==> config.mk <==
export PLATFORM = asap7
export DESIGN_NAME = wb_write_arbiter_flat
export DESIGN_NICKNAME = d
export VERILOG_FILES = /design/src/rtl/wb_pkg.sv /design/src/rtl/wb_write_arbiter_if.sv /design/src/rtl/wb_fifo.sv /design/src/rtl/wb_write_arbiter.sv /design/src/flat_wrapper.sv
export SDC_FILE = /design/constraint.sdc
export NUM_CORES = 1
export LEC_CHECK = 0
export BUFFER_PORTS_ARGS = -buffer_cell BUFx2_ASAP7_75t_R
export CAP_MARGIN = 20
export CORE_AREA = 2 2 17.6 17.8
export CORNER = WC
export CTS_CLUSTER_DIAMETER = 20
export DETAILED_ROUTE_END_ITERATION = 10
export DIE_AREA = 0 0 19.6 19.8
export GPL_TIMING_DRIVEN = 0
export HOLD_SLACK_MARGIN = 10.0
export PLACE_DENSITY_LB_ADDON = 0.12
export SKIP_LAST_GASP = 1
export SYNTH_ARGS = -nofsm -noshare
export SYNTH_HDL_FRONTEND = slang
export SYNTH_SLANG_ARGS = --single-unit
==> constraint.sdc <==
# times in ps, capacitances in fF
create_clock -name clk_i -period 830 [get_ports clk_i]
set_clock_uncertainty 5 [all_clocks]
set_input_delay 166 -clock clk_i [delete_from_list [all_inputs] [get_ports clk_i]]
set_output_delay 166 -clock clk_i [all_outputs]
set_load 1 [all_outputs]
==> src/rtl/wb_pkg.sv <==
`default_nettype none
// ============================================================================
// Module   : wb_pkg
// Purpose  : Shared widths and the buffered write-entry type for the
//            register-file write arbiter.
// Revision : 1.0 - initial release
// ============================================================================
package wb_pkg;

    localparam int REG_ADDR_W = 5;
    localparam int REG_DATA_W = 32;

    typedef struct packed {
        logic [REG_ADDR_W-1:0] addr;
        logic [REG_DATA_W-1:0] data;
    } wb_entry_t;

endpackage : wb_pkg
`default_nettype wire

==> src/rtl/wb_write_arbiter_if.sv <==
`default_nettype none
// ============================================================================
// Module   : wb_write_arbiter_if
// Purpose  : Primary/secondary write, hazard query and register-file port
//            bundle for wb_write_arbiter.
// Revision : 1.0 - initial release
// ============================================================================
interface wb_write_arbiter_if
    import wb_pkg::*;
#(
    parameter int DEPTH = 4
) ();

    logic                       pri_we_i;
    logic [REG_ADDR_W-1:0]      pri_addr_i;
    logic [REG_DATA_W-1:0]      pri_data_i;
    logic                       sec_valid_i;
    logic                       sec_ready_o;
    logic [REG_ADDR_W-1:0]      sec_addr_i;
    logic [REG_DATA_W-1:0]      sec_data_i;
    logic [REG_ADDR_W-1:0]      query_addr_i;
    logic                       pending_o;
    logic                       stall_req_o;
    logic [$clog2(DEPTH):0]     count_o;
    logic [REG_ADDR_W-1:0]      writeaddr_o;
    logic [REG_DATA_W-1:0]      writedata_o;
    logic                       regwrite_o;

    modport slave (
        input  pri_we_i, pri_addr_i, pri_data_i,
        input  sec_valid_i, sec_addr_i, sec_data_i, query_addr_i,
        output sec_ready_o, pending_o, stall_req_o, count_o,
        output writeaddr_o, writedata_o, regwrite_o
    );

    modport master (
        output pri_we_i, pri_addr_i, pri_data_i,
        output sec_valid_i, sec_addr_i, sec_data_i, query_addr_i,
        input  sec_ready_o, pending_o, stall_req_o, count_o,
        input  writeaddr_o, writedata_o, regwrite_o
    );

endinterface : wb_write_arbiter_if
`default_nettype wire

==> src/rtl/wb_fifo.sv <==
`default_nettype none
// ============================================================================
// Module   : wb_fifo
// Purpose  : In-order FIFO of wb_entry_t with per-slot valid/addr exposure
//            so the parent can search buffered destinations.
// Revision : 1.0 - initial release
// ============================================================================
module wb_fifo
    import wb_pkg::*;
#(
    parameter int DEPTH = 4
) (
    input  wire                                 clk_i,
    input  wire                                 rst_i,
    input  wire                                 i_push,
    input  wb_entry_t                           i_entry,
    input  wire                                 i_pop,
    output wb_entry_t                           o_head,
    output logic [$clog2(DEPTH):0]              o_count,
    output logic                                o_full,
    output logic                                o_empty,
    output logic [DEPTH-1:0]                    o_valid,
    output logic [DEPTH-1:0][REG_ADDR_W-1:0]    o_addr
);

    localparam int PW = $clog2(DEPTH);
    localparam int CW = PW + 1;

    wb_entry_t          r_mem [DEPTH];
    logic [PW-1:0]      r_wr_ptr;
    logic [PW-1:0]      r_rd_ptr;
    logic [CW-1:0]      r_count;
    logic               w_push;
    logic               w_pop;

    assign o_full  = (r_count == CW'(DEPTH));
    assign o_empty = (r_count == '0);
    assign w_push  = i_push && !o_full;
    assign w_pop   = i_pop && !o_empty;
    assign o_head  = r_mem[r_rd_ptr];
    assign o_count = r_count;

    always_ff @(posedge clk_i or posedge rst_i) begin
        if (rst_i) begin
            r_wr_ptr <= '0;
            r_rd_ptr <= '0;
            r_count  <= '0;
        end else begin
            if (w_push) r_wr_ptr <= r_wr_ptr + 1'b1;
            if (w_pop)  r_rd_ptr <= r_rd_ptr + 1'b1;
            case ({w_push, w_pop})
                2'b10:   r_count <= r_count + 1'b1;
                2'b01:   r_count <= r_count - 1'b1;
                default: r_count <= r_count;
            endcase
        end
    end

    // Storage needs no reset: slot validity is derived from pointers and count.
    always_ff @(posedge clk_i) begin
        if (w_push) r_mem[r_wr_ptr] <= i_entry;
    end

    generate
        for (genvar i = 0; i < DEPTH; i++) begin : g_slot
            localparam logic [PW-1:0] c_idx = PW'(i);
            logic [PW-1:0] w_off;
            assign w_off      = c_idx - r_rd_ptr;
            assign o_valid[i] = ({1'b0, w_off} < r_count);
            assign o_addr[i]  = r_mem[i].addr;
        end
    endgenerate

endmodule : wb_fifo
`default_nettype wire

==> src/rtl/wb_write_arbiter.sv <==
`default_nettype none
// ============================================================================
// Module   : wb_write_arbiter
// Purpose  : Merges primary writeback and buffered secondary writes onto the
//            single register-file write port. Define WBARB_BYPASS_EN to let a
//            secondary write skip an empty FIFO on an idle cycle.
// Revision : 1.0 - initial release
// ============================================================================
module wb_write_arbiter
    import wb_pkg::*;
#(
    parameter int DEPTH      = 4,
    parameter int STARVE_MAX = 8
) (
    input  wire                 clk_i,
    input  wire                 rst_i,
    wb_write_arbiter_if.slave   bus
);

    localparam int SW = $clog2(STARVE_MAX + 1);

    wb_entry_t                          w_head;
    wb_entry_t                          w_sec_entry;
    logic                               w_full;
    logic                               w_empty;
    logic [DEPTH-1:0]                   w_valid;
    logic [DEPTH-1:0][REG_ADDR_W-1:0]   w_addr;
    logic [DEPTH-1:0]                   w_match;
    logic                               w_push;
    logic                               w_pop;
    logic                               w_bypass;
    logic                               w_store;
    logic [SW-1:0]                      r_starve;
    logic                               r_stall;
    logic [REG_ADDR_W-1:0]              r_waddr;
    logic [REG_DATA_W-1:0]              r_wdata;
    logic                               r_we;

    assign w_sec_entry     = '{addr: bus.sec_addr_i, data: bus.sec_data_i};
    assign bus.sec_ready_o = !w_full;
    assign w_push          = bus.sec_valid_i && !w_full;
    assign w_pop           = !bus.pri_we_i && !w_empty;

`ifdef WBARB_BYPASS_EN
    // Zero-address pushes are dropped, so they never take the bypass.
    assign w_bypass = w_push && w_empty && !bus.pri_we_i && (bus.sec_addr_i != '0);
`else
    assign w_bypass = 1'b0;
`endif

    assign w_store = w_push && (bus.sec_addr_i != '0) && !w_bypass;

    wb_fifo #(
        .DEPTH  (DEPTH)
    ) u_fifo (
        .clk_i   (clk_i),
        .rst_i   (rst_i),
        .i_push  (w_store),
        .i_entry (w_sec_entry),
        .i_pop   (w_pop),
        .o_head  (w_head),
        .o_count (bus.count_o),
        .o_full  (w_full),
        .o_empty (w_empty),
        .o_valid (w_valid),
        .o_addr  (w_addr)
    );

    always_ff @(posedge clk_i or posedge rst_i) begin
        if (rst_i) begin
            r_waddr <= '0;
            r_wdata <= '0;
            r_we    <= 1'b0;
        end else if (bus.pri_we_i) begin
            r_we <= (bus.pri_addr_i != '0);
            if (bus.pri_addr_i != '0) begin
                r_waddr <= bus.pri_addr_i;
                r_wdata <= bus.pri_data_i;
            end
        end else if (w_pop) begin
            r_waddr <= w_head.addr;
            r_wdata <= w_head.data;
            r_we    <= 1'b1;
        end else if (w_bypass) begin
            r_waddr <= bus.sec_addr_i;
            r_wdata <= bus.sec_data_i;
            r_we    <= 1'b1;
        end else begin
            r_we    <= 1'b0;
        end
    end

    // Stall is registered from the counter, so it trails the counter by a cycle.
    always_ff @(posedge clk_i or posedge rst_i) begin
        if (rst_i) begin
            r_starve <= '0;
            r_stall  <= 1'b0;
        end else begin
            if (w_empty || w_pop)
                r_starve <= '0;
            else if (bus.pri_we_i && (r_starve < SW'(STARVE_MAX)))
                r_starve <= r_starve + 1'b1;
            r_stall <= (r_starve >= SW'(STARVE_MAX));
        end
    end

    generate
        for (genvar i = 0; i < DEPTH; i++) begin : g_match
            assign w_match[i] = w_valid[i] && (w_addr[i] == bus.query_addr_i);
        end
    endgenerate

    assign bus.pending_o   = (bus.query_addr_i != '0) &&
                             ((|w_match) || (r_we && (r_waddr == bus.query_addr_i)));
    assign bus.stall_req_o = r_stall;
    assign bus.writeaddr_o = r_waddr;
    assign bus.writedata_o = r_wdata;
    assign bus.regwrite_o  = r_we;

endmodule : wb_write_arbiter
`default_nettype wire

==> src/flat_wrapper.sv <==
// flat-port wrapper written by rule: the top's interface ports become plain ports
module wb_write_arbiter_flat import wb_pkg::*;
#(
    parameter int DEPTH      = 4,
    parameter int STARVE_MAX = 8
)
  (clk_i, rst_i, bus_pri_we_i, bus_pri_addr_i, bus_pri_data_i, bus_sec_valid_i, bus_sec_addr_i, bus_sec_data_i, bus_query_addr_i, bus_sec_ready_o, bus_pending_o, bus_stall_req_o, bus_count_o, bus_writeaddr_o, bus_writedata_o, bus_regwrite_o);
  wb_write_arbiter_if #(.DEPTH(DEPTH)) bus_i ();
  input  wire clk_i;
  input  wire rst_i;
  input wire logic [$bits(bus_i.pri_we_i)-1:0] bus_pri_we_i;
  input wire logic [$bits(bus_i.pri_addr_i)-1:0] bus_pri_addr_i;
  input wire logic [$bits(bus_i.pri_data_i)-1:0] bus_pri_data_i;
  input wire logic [$bits(bus_i.sec_valid_i)-1:0] bus_sec_valid_i;
  input wire logic [$bits(bus_i.sec_addr_i)-1:0] bus_sec_addr_i;
  input wire logic [$bits(bus_i.sec_data_i)-1:0] bus_sec_data_i;
  input wire logic [$bits(bus_i.query_addr_i)-1:0] bus_query_addr_i;
  output wire logic [$bits(bus_i.sec_ready_o)-1:0] bus_sec_ready_o;
  output wire logic [$bits(bus_i.pending_o)-1:0] bus_pending_o;
  output wire logic [$bits(bus_i.stall_req_o)-1:0] bus_stall_req_o;
  output wire logic [$bits(bus_i.count_o)-1:0] bus_count_o;
  output wire logic [$bits(bus_i.writeaddr_o)-1:0] bus_writeaddr_o;
  output wire logic [$bits(bus_i.writedata_o)-1:0] bus_writedata_o;
  output wire logic [$bits(bus_i.regwrite_o)-1:0] bus_regwrite_o;
  assign bus_i.pri_we_i = bus_pri_we_i;
  assign bus_i.pri_addr_i = bus_pri_addr_i;
  assign bus_i.pri_data_i = bus_pri_data_i;
  assign bus_i.sec_valid_i = bus_sec_valid_i;
  assign bus_i.sec_addr_i = bus_sec_addr_i;
  assign bus_i.sec_data_i = bus_sec_data_i;
  assign bus_i.query_addr_i = bus_query_addr_i;
  assign bus_sec_ready_o = bus_i.sec_ready_o;
  assign bus_pending_o = bus_i.pending_o;
  assign bus_stall_req_o = bus_i.stall_req_o;
  assign bus_count_o = bus_i.count_o;
  assign bus_writeaddr_o = bus_i.writeaddr_o;
  assign bus_writedata_o = bus_i.writedata_o;
  assign bus_regwrite_o = bus_i.regwrite_o;
  wb_write_arbiter #(.DEPTH(DEPTH), .STARVE_MAX(STARVE_MAX)) u_core (.clk_i(clk_i), .rst_i(rst_i), .bus(bus_i));
endmodule
==> asap7_excerpts/config.mk <==
# From asap7/config.mk (excerpt)
# The design's config.mk overrides what is set with ?=.
export DONT_USE_CELLS          = *x1p*_ASAP7* *xp*_ASAP7*
export DONT_USE_CELLS          += SDF* ICG*
export IO_PLACER_H             ?= M4
export IO_PLACER_V             ?= M5
export PLACE_DENSITY ?= 0.60
export MIN_ROUTING_LAYER       ?= M2
export MIN_CLK_ROUTING_LAYER   ?= M4
export MAX_ROUTING_LAYER       ?= M7
==> asap7_excerpts/tech.lef <==
# From asap7/lef/asap7_tech_1x_201209.lef (excerpt)
LAYER M2
  TYPE ROUTING ;
  DIRECTION HORIZONTAL ;
  WIDTH 0.018 ;
  PITCH 0.045 0.036 ;
END M2
LAYER M3
  TYPE ROUTING ;
  DIRECTION VERTICAL ;
  PITCH 0.036 ;
  WIDTH 0.018 ;
END M3
LAYER M4
  TYPE ROUTING ;
  DIRECTION HORIZONTAL ;
  PITCH 0.048 ;
  WIDTH 0.024 ;
END M4
LAYER M5
  TYPE ROUTING ;
  DIRECTION VERTICAL ;
  PITCH 0.048 ;
  WIDTH 0.024 ;
END M5
LAYER M6
  TYPE ROUTING ;
  DIRECTION HORIZONTAL ;
  PITCH 0.064 ;
  WIDTH 0.032 ;
END M6
LAYER M7
  TYPE ROUTING ;
  DIRECTION VERTICAL ;
  PITCH 0.064 ;
  WIDTH 0.032 ;
  TYPE ROUTING ;
  DIRECTION VERTICAL ;
END M7
# From asap7/lef/asap7sc7p5t_28_R_1x_220121a.lef (excerpt)
SITE asap7sc7p5t
  CLASS CORE ;
  SIZE 0.054 BY 0.270 ;
END asap7sc7p5t
==> asap7_excerpts/setRC.tcl <==
# From asap7/setRC.tcl (excerpt)
# Resistance in kohm and capacitance in fF, per um of wire. Final timing uses extracted values instead.
set_layer_rc -layer M2 -resistance 4.62311E-02 -capacitance 1.84542E-01
set_layer_rc -layer M3 -resistance 3.63251E-02 -capacitance 1.53955E-01
set_layer_rc -layer M4 -resistance 2.03083E-02 -capacitance 1.89434E-01
set_layer_rc -layer M5 -resistance 1.93005E-02 -capacitance 1.71593E-01
set_layer_rc -layer M6 -resistance 1.18619E-02 -capacitance 1.76146E-01
set_layer_rc -layer M7 -resistance 1.25311E-02 -capacitance 1.47030E-01
set_wire_rc -signal -resistance 3.23151E-02 -capacitance 1.73323E-01
set_wire_rc -clock -resistance 5.13971E-02 -capacitance 1.44549E-01
==> asap7_excerpts/cells.lib <==
/* Parts of the Liberty data used for synthesis and timing (excerpt, values as in the source).
   Cells: for some kinds of gate, the type with the most instances after synthesis. Some cells of
   the worst setup path after synthesis are included. Delay tables are given for some arcs of that
   path, cut to the rows and columns near its slews and loads. Where several tables fit an arc's
   edges, the slowest sets its delay; tables that set no delay on this path are left out. Units and
   nominal conditions, the same in each file, are given once. Everything else is left out. */
/* asap7/lib/NLDM/asap7sc7p5t_AO_RVT_SS_nldm_211120.lib.gz */
library (asap7sc7p5t_AO_RVT_SS_nldm_211120) {
  delay_model : table_lookup;
  capacitive_load_unit (1,ff);
  leakage_power_unit : "1pW";
  time_unit : "1ps";
  voltage_unit : "1V";
  nom_temperature : 100;
  nom_voltage : 0.63;
  operating_conditions (PVT_0P63V_100C) {
    process : 1;
    temperature : 100;
    voltage : 0.63;
  }
  lu_table_template (delay_template_7x7_x1) {
    variable_1 : input_net_transition;
    variable_2 : total_output_net_capacitance;
  }
  cell (AO21x1_ASAP7_75t_R) {
    area : 0.08748;
    leakage_power () {
      value : 1595.57;
    }
    pin (Y) {
      direction : output;
      function : "(A1 * A2) + (B)";
      timing () {
        related_pin : "B";
        timing_sense : positive_unate;
        timing_type : combinational;
        when : "(!A1 * A2)";
        cell_fall (delay_template_7x7_x1) {
          index_1 ("20, 40");
          index_2 ("0.72, 1.44, 2.88");
          values ( \
            "34.9007, 39.5338, 47.4676", \
            "39.6074, 44.2429, 52.202" \
          );
        }
      }
    }
    pin (A1) {
      direction : input;
      capacitance : 0.514506;
    }
    pin (A2) {
      direction : input;
      capacitance : 0.528252;
    }
    pin (B) {
      direction : input;
      capacitance : 0.529141;
    }
  }
}
/* asap7/lib/NLDM/asap7sc7p5t_INVBUF_RVT_SS_nldm_220122.lib.gz */
library (asap7sc7p5t_INVBUF_RVT_SS_nldm_211120) {
  lu_table_template (delay_template_7x7_x1) {
    variable_1 : input_net_transition;
    variable_2 : total_output_net_capacitance;
  }
  cell (BUFx2_ASAP7_75t_R) {
    area : 0.0729;
    pin (Y) {
      direction : output;
      function : "A";
      timing () {
        related_pin : "A";
        timing_sense : positive_unate;
        timing_type : combinational;
        cell_rise (delay_template_7x7_x1) {
          index_1 ("5, 10");
          index_2 ("2.88, 5.76");
          values ( \
            "29.7048, 39.3654", \
            "31.6256, 41.1868" \
          );
        }
      }
    }
    pin (A) {
      direction : input;
      capacitance : 0.5065;
    }
  }
  cell (INVx1_ASAP7_75t_R) {
    area : 0.04374;
    leakage_power () {
      value : 707.158;
    }
    pin (Y) {
      direction : output;
      function : "!A";
    }
    pin (A) {
      direction : input;
      capacitance : 0.578766;
    }
  }
}
/* asap7/lib/NLDM/asap7sc7p5t_OA_RVT_SS_nldm_211120.lib.gz */
library (asap7sc7p5t_OA_RVT_SS_nldm_211120) {
  lu_table_template (delay_template_7x7_x1) {
    variable_1 : input_net_transition;
    variable_2 : total_output_net_capacitance;
  }
  cell (OA21x2_ASAP7_75t_R) {
    area : 0.10206;
    pin (Y) {
      direction : output;
      function : "(A1 * B) + (A2 * B)";
      timing () {
        related_pin : "A1";
        timing_sense : positive_unate;
        timing_type : combinational;
        cell_rise (delay_template_7x7_x1) {
          index_1 ("10, 20, 40");
          index_2 ("1.44, 2.88, 5.76");
          values ( \
            "31.7284, 37.5386, 47.669", \
            "35.1807, 40.9632, 51.1013", \
            "41.7221, 47.4843, 57.5448" \
          );
        }
      }
    }
    pin (A1) {
      direction : input;
      capacitance : 0.513005;
    }
    pin (A2) {
      direction : input;
      capacitance : 0.542924;
    }
    pin (B) {
      direction : input;
      capacitance : 0.531608;
    }
  }
  cell (OAI21x1_ASAP7_75t_R) {
    area : 0.11664;
    pin (Y) {
      direction : output;
      function : "(!A1 * !A2) + (!B)";
      timing () {
        related_pin : "B";
        timing_sense : negative_unate;
        timing_type : combinational;
        when : "(!A1 * A2)";
        cell_rise (delay_template_7x7_x1) {
          index_1 ("5, 10, 20");
          index_2 ("0.72, 1.44, 2.88");
          values ( \
            "8.19309, 10.6471, 15.4318", \
            "10.0021, 12.4443, 17.2734", \
            "13.127, 16.0985, 20.9088" \
          );
        }
      }
    }
    pin (A1) {
      direction : input;
      capacitance : 1.02824;
    }
    pin (A2) {
      direction : input;
      capacitance : 0.874367;
    }
    pin (B) {
      direction : input;
      capacitance : 1.16756;
    }
  }
}
/* asap7/lib/NLDM/asap7sc7p5t_SEQ_RVT_SS_nldm_220123.lib */
library (asap7sc7p5t_SEQ_RVT_SS_nldm_220123) {
  cell (DFFHQNx1_ASAP7_75t_R) {
    area : 0.2916;
    leakage_power () {
      value : 3148.24;
    }
    pin (QN) {
      direction : output;
      function : "IQN";
    }
    pin (CLK) {
      direction : input;
      capacitance : 0.446638;
    }
    pin (D) {
      direction : input;
      capacitance : 0.524726;
    }
    ff (IQN,IQNN) {
      clocked_on : "CLK";
      next_state : "!D";
    }
  }
}
/* asap7/lib/NLDM/asap7sc7p5t_SIMPLE_RVT_SS_nldm_211120.lib.gz */
library (asap7sc7p5t_SIMPLE_RVT_SS_nldm_211120) {
  lu_table_template (delay_template_7x7_x1) {
    variable_1 : input_net_transition;
    variable_2 : total_output_net_capacitance;
  }
  cell (OR5x1_ASAP7_75t_R) {
    area : 0.11664;
    pin (Y) {
      direction : output;
      function : "(A) + (B) + (C) + (D) + (E)";
      timing () {
        related_pin : "E";
        timing_sense : positive_unate;
        timing_type : combinational;
        cell_fall (delay_template_7x7_x1) {
          index_1 ("10, 20");
          index_2 ("0.72, 1.44, 2.88");
          values ( \
            "71.802, 78.8959, 90.0949", \
            "73.7134, 80.7947, 91.9709" \
          );
        }
      }
    }
    pin (A) {
      direction : input;
      capacitance : 0.483058;
    }
    pin (B) {
      direction : input;
      capacitance : 0.434739;
    }
    pin (C) {
      direction : input;
      capacitance : 0.433194;
    }
    pin (D) {
      direction : input;
      capacitance : 0.434474;
    }
    pin (E) {
      direction : input;
      capacitance : 0.47167;
    }
  }
  cell (XNOR2x2_ASAP7_75t_R) {
    area : 0.16038;
    pin (Y) {
      direction : output;
      function : "(A * B) + (!A * !B)";
      timing () {
        related_pin : "B";
        timing_sense : negative_unate;
        timing_type : combinational;
        when : "!A";
        cell_fall (delay_template_7x7_x1) {
          index_1 ("20, 40, 80");
          index_2 ("1.44, 2.88, 5.76");
          values ( \
            "55.9515, 61.5495, 70.5937", \
            "61.3654, 66.9726, 76.0082", \
            "69.093, 74.6678, 83.7015" \
          );
        }
      }
    }
    pin (A) {
      direction : input;
      capacitance : 0.902191;
    }
    pin (B) {
      direction : input;
      capacitance : 0.858791;
    }
  }
}
Word level (Yosys, flattened, before mapping)
Memory sizes are Yosys's and may differ from the RTL's.
Cells that the tools add are included.
- memories: 1
- input bits: 83
- bits in registers: 50
- logic and storage cells: 72
- memory bits (writable): 148
- memories (memory ; depth ; bits a word ; rd ports ; clocked after memory_dff ; wr ports ; RTL line ; RTL):
    u_core.u_fifo.r_mem ; 4 ; 37 ; 5 ; 0 ; 1 ; wb_fifo.sv:29 ; wb_entry_t r_mem [DEPTH];
- equal/unequal tests: 9
- muxes and demuxes: 13
- reductions and logical operators: 26
- order comparisons: 6
- $add $sub $neg: 9
- operator list (cell ; number):
    $mux 32 ; 3
    $eq 5x5->1 ; 5
    $mux 5 ; 3
    $reduce_bool 5->1 ; 3
    $logic_and 1x1->1 ; 12
    $lt 2x3->1 ; 4
    $mux 4 ; 2
    $pmux 3 s2 ; 1
    $reduce_bool 2->1 ; 3
    $add 2x1->2 const B ; 2
    $add 4x1->4 const B ; 1
    $ge 4x4->1 const B ; 1
    $lt 4x4->1 const B ; 1
    $mux 1 ; 4
    $reduce_or 4->1 ; 1
    $sub 1x2->2 const A ; 2
    $sub 2x2->2 const A ; 2
    $add 3x1->3 const B ; 1
    $eq 3x3->1 const B ; 1
    $logic_not 1->1 ; 3
    $logic_not 3->1 ; 1
    $sub 3x1->3 const B ; 1
    $eq 2x1->1 const B ; 1
    $eq 2x2->1 const B ; 1
    other kinds (3) ; 4

Longest topological paths before layout
- depth after elaboration: 7
- depth in mapped cells: 8

Cells and area by module
From an unflattened synthesis, not the netlist that was laid out.
- cells, all modules: 1179
- area, all modules: 149.212 µm²
- modules (own cells, without submodules) (module ; area an instance (µm²) ; times used ; cells each):
    wb_fifo ; 107.250 ; 1 ; 862
    wb_write_arbiter ; 41.961 ; 1 ; 317

Worst setup path after synthesis
No wires, ideal clock.
- path type: input -> output
- from: input port bus_query_addr_i[0]
- to: output port bus_pending_o
- data required time: 659.0 ps
- cell stages on the path: 6
- path buffers: 1
- path slack: 242.2 ps
- arrival time: 416.8 ps
- cell sequence: BUFx2 -> XNOR2x2 -> OR5x1 -> AO21x1 -> OAI21x1 -> OA21x2
- word-level cells in the longest chain between the ends: 5
- elaborated cells between the ends (all ways): 14
- those cells by class: eq/ne (5); reduce/logical (9)
- RTL lines (item ; RTL line ; RTL):
    from (decl) ; flat_wrapper.sv:17 ; input wire logic [$bits(bus_i.query_addr_i)-1:0] bus_query_addr_i;
    $eq 5x5->1 ; wb_write_arbiter.sv:109 ; assign w_match[i] = w_valid[i] && (w_addr[i] == bus.query_addr_i);
    $logic_and 1x1->1 ; wb_write_arbiter.sv:109 ;
    $reduce_or 4->1 ; wb_write_arbiter.sv:114 ; ((|w_match) || (r_we && (r_waddr == bus.query_addr_i)));
    $logic_or 1x1->1 ; wb_write_arbiter.sv:114 ;
    $logic_and 1x1->1 * ; wb_write_arbiter.sv:113 ; assign bus.pending_o = (bus.query_addr_i != '0) &&
    to (decl) ; flat_wrapper.sv:19 ; output wire logic [$bits(bus_i.pending_o)-1:0] bus_pending_o;
Mark *: on every way between the ends. The rest lies on a longest branch, timed or not.

Final worst setup path
- from: register u_core.u_fifo.r_rd_ptr[1]
- to: output port bus_pending_o
- word-level cells in the longest chain between the ends: 6
- elaborated cells between the ends (all ways): 15
- those cells by class: add/sub (4); order compare (4); reduce/logical (7)
- RTL lines (item ; RTL line ; RTL):
    from (decl) ; wb_fifo.sv:31 ; logic [PW-1:0] r_rd_ptr;
    from (signal assigned) ; wb_fifo.sv:50 ; if (w_pop) r_rd_ptr <= r_rd_ptr + 1'b1;
    $sub 1x2->2 / $sub 2x2->2 (equally long branches) ; wb_fifo.sv:68 ; assign w_off = c_idx - r_rd_ptr;
    $lt 2x3->1 ; wb_fifo.sv:69 ; assign o_valid[i] = ({1'b0, w_off} < r_count);
    $logic_and 1x1->1 ; wb_write_arbiter.sv:109 ;
    $reduce_or 4->1 * ; wb_write_arbiter.sv:114 ;
    $logic_or 1x1->1 * ; wb_write_arbiter.sv:114 ;
    $logic_and 1x1->1 * ; wb_write_arbiter.sv:113 ;
Marked as above.

Cells and area after synthesis, for the excerpt's cell types
- cells by type (cell ; number ; area of all instances (µm²)):
    DFFHQNx1 ; 148 ; 43.157
    INVx1 ; 123 ; 5.380
    AO21x1 ; 121 ; 10.585
    BUFx2 ; 58 ; 4.228
    XNOR2x2 ; 12 ; 1.925
    OR5x1 ; 4 ; 0.467
    OA21x2 ; 4 ; 0.408
    OAI21x1 ; 2 ; 0.233
    types not in the excerpt (30) ; 590 ; 76.647
    all cells ; 1062 ; 143.030

Worst setup path after synthesis, arc by arc
No wires, ideal clock.
- path type: input -> output
- arrival at the input port: 166.0 ps
- arc by arc (cell ; timing arc ; edges ; slew at the input (ps) ; load (fF) ; cell delay (ps)):
    BUFx2 ; A to Y ; rise to rise ; 0.0 ; 5.48 ; 36.6
    XNOR2x2 ; B to Y ; rise to fall ; 44.3 ; 0.47 ; 58.4
    OR5x1 ; E to Y ; fall to fall ; 14.2 ; 0.53 ; 70.7
    AO21x1 ; B to Y ; fall to fall ; 24.0 ; 1.17 ; 38.7
    OAI21x1 ; B to Y ; fall to rise ; 19.6 ; 0.51 ; 12.1
    OA21x2 ; A1 to Y ; rise to rise ; 22.4 ; 1.00 ; 34.2
- arrival time: 416.8 ps
- data required time: 659.0 ps
- path slack: 242.2 ps

==> out/qor.txt <==
Initial DRC Count: 297
Final TNS setup: 0 ps
Die Area: 388 um2
Final core utilization: 68.8%
Total gr overflow: 0
Area of the multi-input gates: 65.5 um2
Flop-to-flop setup slack: 370 ps
CTS Root Cell: BUFx4
Synth warnings: 1
Total power: 1.28 mW
Comb power frac: 47.7%
Setup violators final: 0
Seq cells post-synth: 198
Synth Cell Area: 143 um2
Post-Syn Instances: 1,062
Slew HR: 62.4%
Slowest stage cell on the critical path: DFFASRHQNx1
Area growth, synth to finish: 14.8%
Post-CTS sizing: 0
Critical path class: reg -> out
Detailed Route WL: 3560 um
Pwr per Cell Area: 7800 nW/um2
Number of I/O pins: 127
CP startpoint kind: flip-flop
CTS Buffer Depth: 2
Worst reg2reg startpoint: u_core.u_fifo.o_count[1]$_DFFE_PP0P_
Max Fanout on Critical Path: 10
Max Cap Viol: 0
Reg2Reg Depth: 7
Run status: finished, final reports clean
Pleak: 1770 nW
RSZ-0062 raised after global routing: false
Sw power: 439 uW
FF/Latch Area: 62.1 um2
TritonCTS buffer count: 17
Mean Syn Cell Area: 0.135 um2
Dpl hpwl: 2570 um
First-pass GRT wire length: 5340 um
DR pass1 iterations: 4
Seq pwr share: 37.4%
Row cnt: 57
Via count: 10,651
Period utilization: 87.1%
Clock Sink Count: 198
RePlAce Congestion: 0.576
Vias in the first global route: 9,733
Nets: 1,335
M4 wire length: 462 um
Post-synthesis sequential area ratio: 43.4%
F_max: 1380 MHz
Detail Route Antenna Nets: 0
Critical-path cell list: INVx1 > BUFx2 > OA21x2 > AO21x1 > AO222x2 > OA21x2 > BUFx2
Final Hold Vio Count: 0
Hold_buf cts: 0
ANT cells: 0
Worst skew pair latency: 128 ps
Clock Power Share: 14.9%
GRT Total Usage: 10.9%
Final min period: 723 ps
CTS tree: built
Hold Crit Class: in -> async
Routed length on M2: 1300 um
Ys flop type: DFFHQNx1
Largest net degree at the start of global routing: 30
Internal power: 840 uW
Worst Path Required: 659 ps
Synth unique cells: 38
Share of layout cells above drive strength 1: 35.8%
Initial core utilization: 60.0%
Worst-margin pin slew: 120 ps
Via density: 7.72
WL per Instance: 2.58 um
Port Buf Inserts: 121
Die Y: 19.8 um
H-tree levels: 4
DRC: 0
Critical Path Max Stage Delay: 107 ps
Crit. End Element: output pin
Die W: 19.6 um
Post-CTS Setup Bufs: 0
Reg clk slew, reported paths: 29 ps
FFs w/ async S/R, synth: 25.3%
Switch share: 34.3%
Final slew viol count: 0
Core area: 239 um2
Worst EP arrival: 552 ps
Peak VDD IR: 2.76 mV
WL M3: 1680 um
Crit Reg-Reg Endpoint: u_core.bus.writedata_o[14]$_DFFE_PP0P_
Filler cells: 1,285
power by group through the flow:
stage,sequential (mW),clock (mW),combinational [mW]
after floorplan,0.479,0,0.499
final,0.479,0.191,0.611
after detailed placement,0.486,0,0.605
after CTS,0.479,0.190,0.609
after global placement,0.485,0,0.599
after global routing,0.484,0.198,0.639
through the flow:
step	instance area, um2	std cells	hold WS [ps]	worst slack, ps
2_1_floorplan	145	1111	89.2	242
3_3_place_gp	157	1346	90.9	200
3_5_place_dp	158	1347	91.2	200
4_1_cts	164	1379	59.1	110
5_1_grt	164	1379	52.2	87.6
6_report	164	1379	55.6	107
synthesized netlist by cell type, types with 3 or more instances:
cell         number  share of area, %
AO22x1           26               2.4
OA21x2            4              0.29
NAND2x1          79               4.8
AO21x1          121               7.4
BUFx3            18               1.1
BUFx12f          11               2.0
XOR2x2           16               1.8
XNOR2x2          12               1.3
AND3x1            7              0.43
AO21x2           72               5.1
DFFASRHQNx1      50                13
OR2x2             3              0.18
INVx1           123               3.8
BUFx6f            6              0.61
DFFHQNx1        148                30
NOR2x1           77               4.7
OA211x2          84               6.9
OR3x1            40               2.4
OR5x1             4              0.33
BUFx2            58               3.0
BUFx4f            3              0.24
AND5x1            3              0.24
AND4x1           76               5.4
state kept, by name, indices dropped and copies added, names as in the netlist:
register	flops
u_core.u_fifo.o_count	3
u_core.r_starve	4
u_core.u_fifo.r_rd_ptr	2
u_core.u_fifo.r_mem	148
u_core.bus.regwrite_o	1
u_core.u_fifo.r_wr_ptr	2
u_core.bus.writeaddr_o	5
u_core.bus.writedata_o	32
u_core.bus.stall_req_o	1
placed cells by master, fill, tap and decap left out, types with 26 or more instances in the layout:
cell / instances
OR3x1: 40
INVx1: 122
AO22x1: 26
OA211x2: 84
NAND2x1: 79
NOR2x1: 77
DFFASRHQNx1: 50
BUFx2: 179
TIEHIx1: 50
AO21x1: 121
AND4x1: 76
DFFHQNx1: 148
AO21x2: 72
worst max-delay path, delay by kind of cell (launching register included):
| kind | cells | cell delay [ps] |
|---|---|---|
| AOI/OAI and AO/OA | 4 | 184 |
| DFF | 1 | 107 |
| buffers and inverters | 3 | 130 |
routing by layer:
metal | track usage (%) | vias to the layer above | part of all wire [%]
M7 | 0 | - | 0
M2 | 25.4 | 5761 | 36
M5 | 2.82 | 2 | 3.5
M4 | 3.07 | 97 | 13
M1 | - | 3963 | -
M3 | 21.7 | 828 | 47
M6 | 0 | 0 | 0
layout make-up:
type | instances | area share [%]
Timing Repair Buffer | 122 | 5.57
Sequential cell | 198 | 37.8
Inverter | 124 | 3.33
Clock buffer | 22 | 2.90
Tap cell | 114 | 2.02
Multi-Input combinational cell | 643 | 39.9
Buffer | 96 | 6.04
Tie cell | 50 | 1.33
Clock inverter | 10 | 1.08
worst max path at each step:
stage / from / to / slack [ps]
5_1_grt: u_core.u_fifo.r_rd_ptr[1]$_DFFE_PP0P_ / bus_pending_o / 88
3_3_place_gp: bus_query_addr_i[0] / bus_pending_o / 200
2_1_floorplan: bus_query_addr_i[0] / bus_pending_o / 242
3_5_place_dp: bus_query_addr_i[0] / bus_pending_o / 200
4_1_cts: u_core.u_fifo.r_rd_ptr[0]$_DFFE_PP0P_ / bus_pending_o / 110
6_report: u_core.u_fifo.r_rd_ptr[1]$_DFFE_PP0P_ / bus_pending_o / 107
cells by family (layout without fill, tap and decap cells):
| logic type | Yosys count | count (layout) | synth area share (%) |
|---|---|---|---|
| compound gates | 315 | 315 | 22.9 |
| simple gates | 296 | 296 | 19.4 |
| buf+inv | 220 | 374 | 10.7 |
| flops | 198 | 198 | 43.4 |
| xor+xnor | 30 | 30 | 3.38 |
| fa+ha+maj | 2 | 2 | 0.183 |
| other cells | 1 | 50 | 0.0306 |
Power figures use the tool's default switching activity.
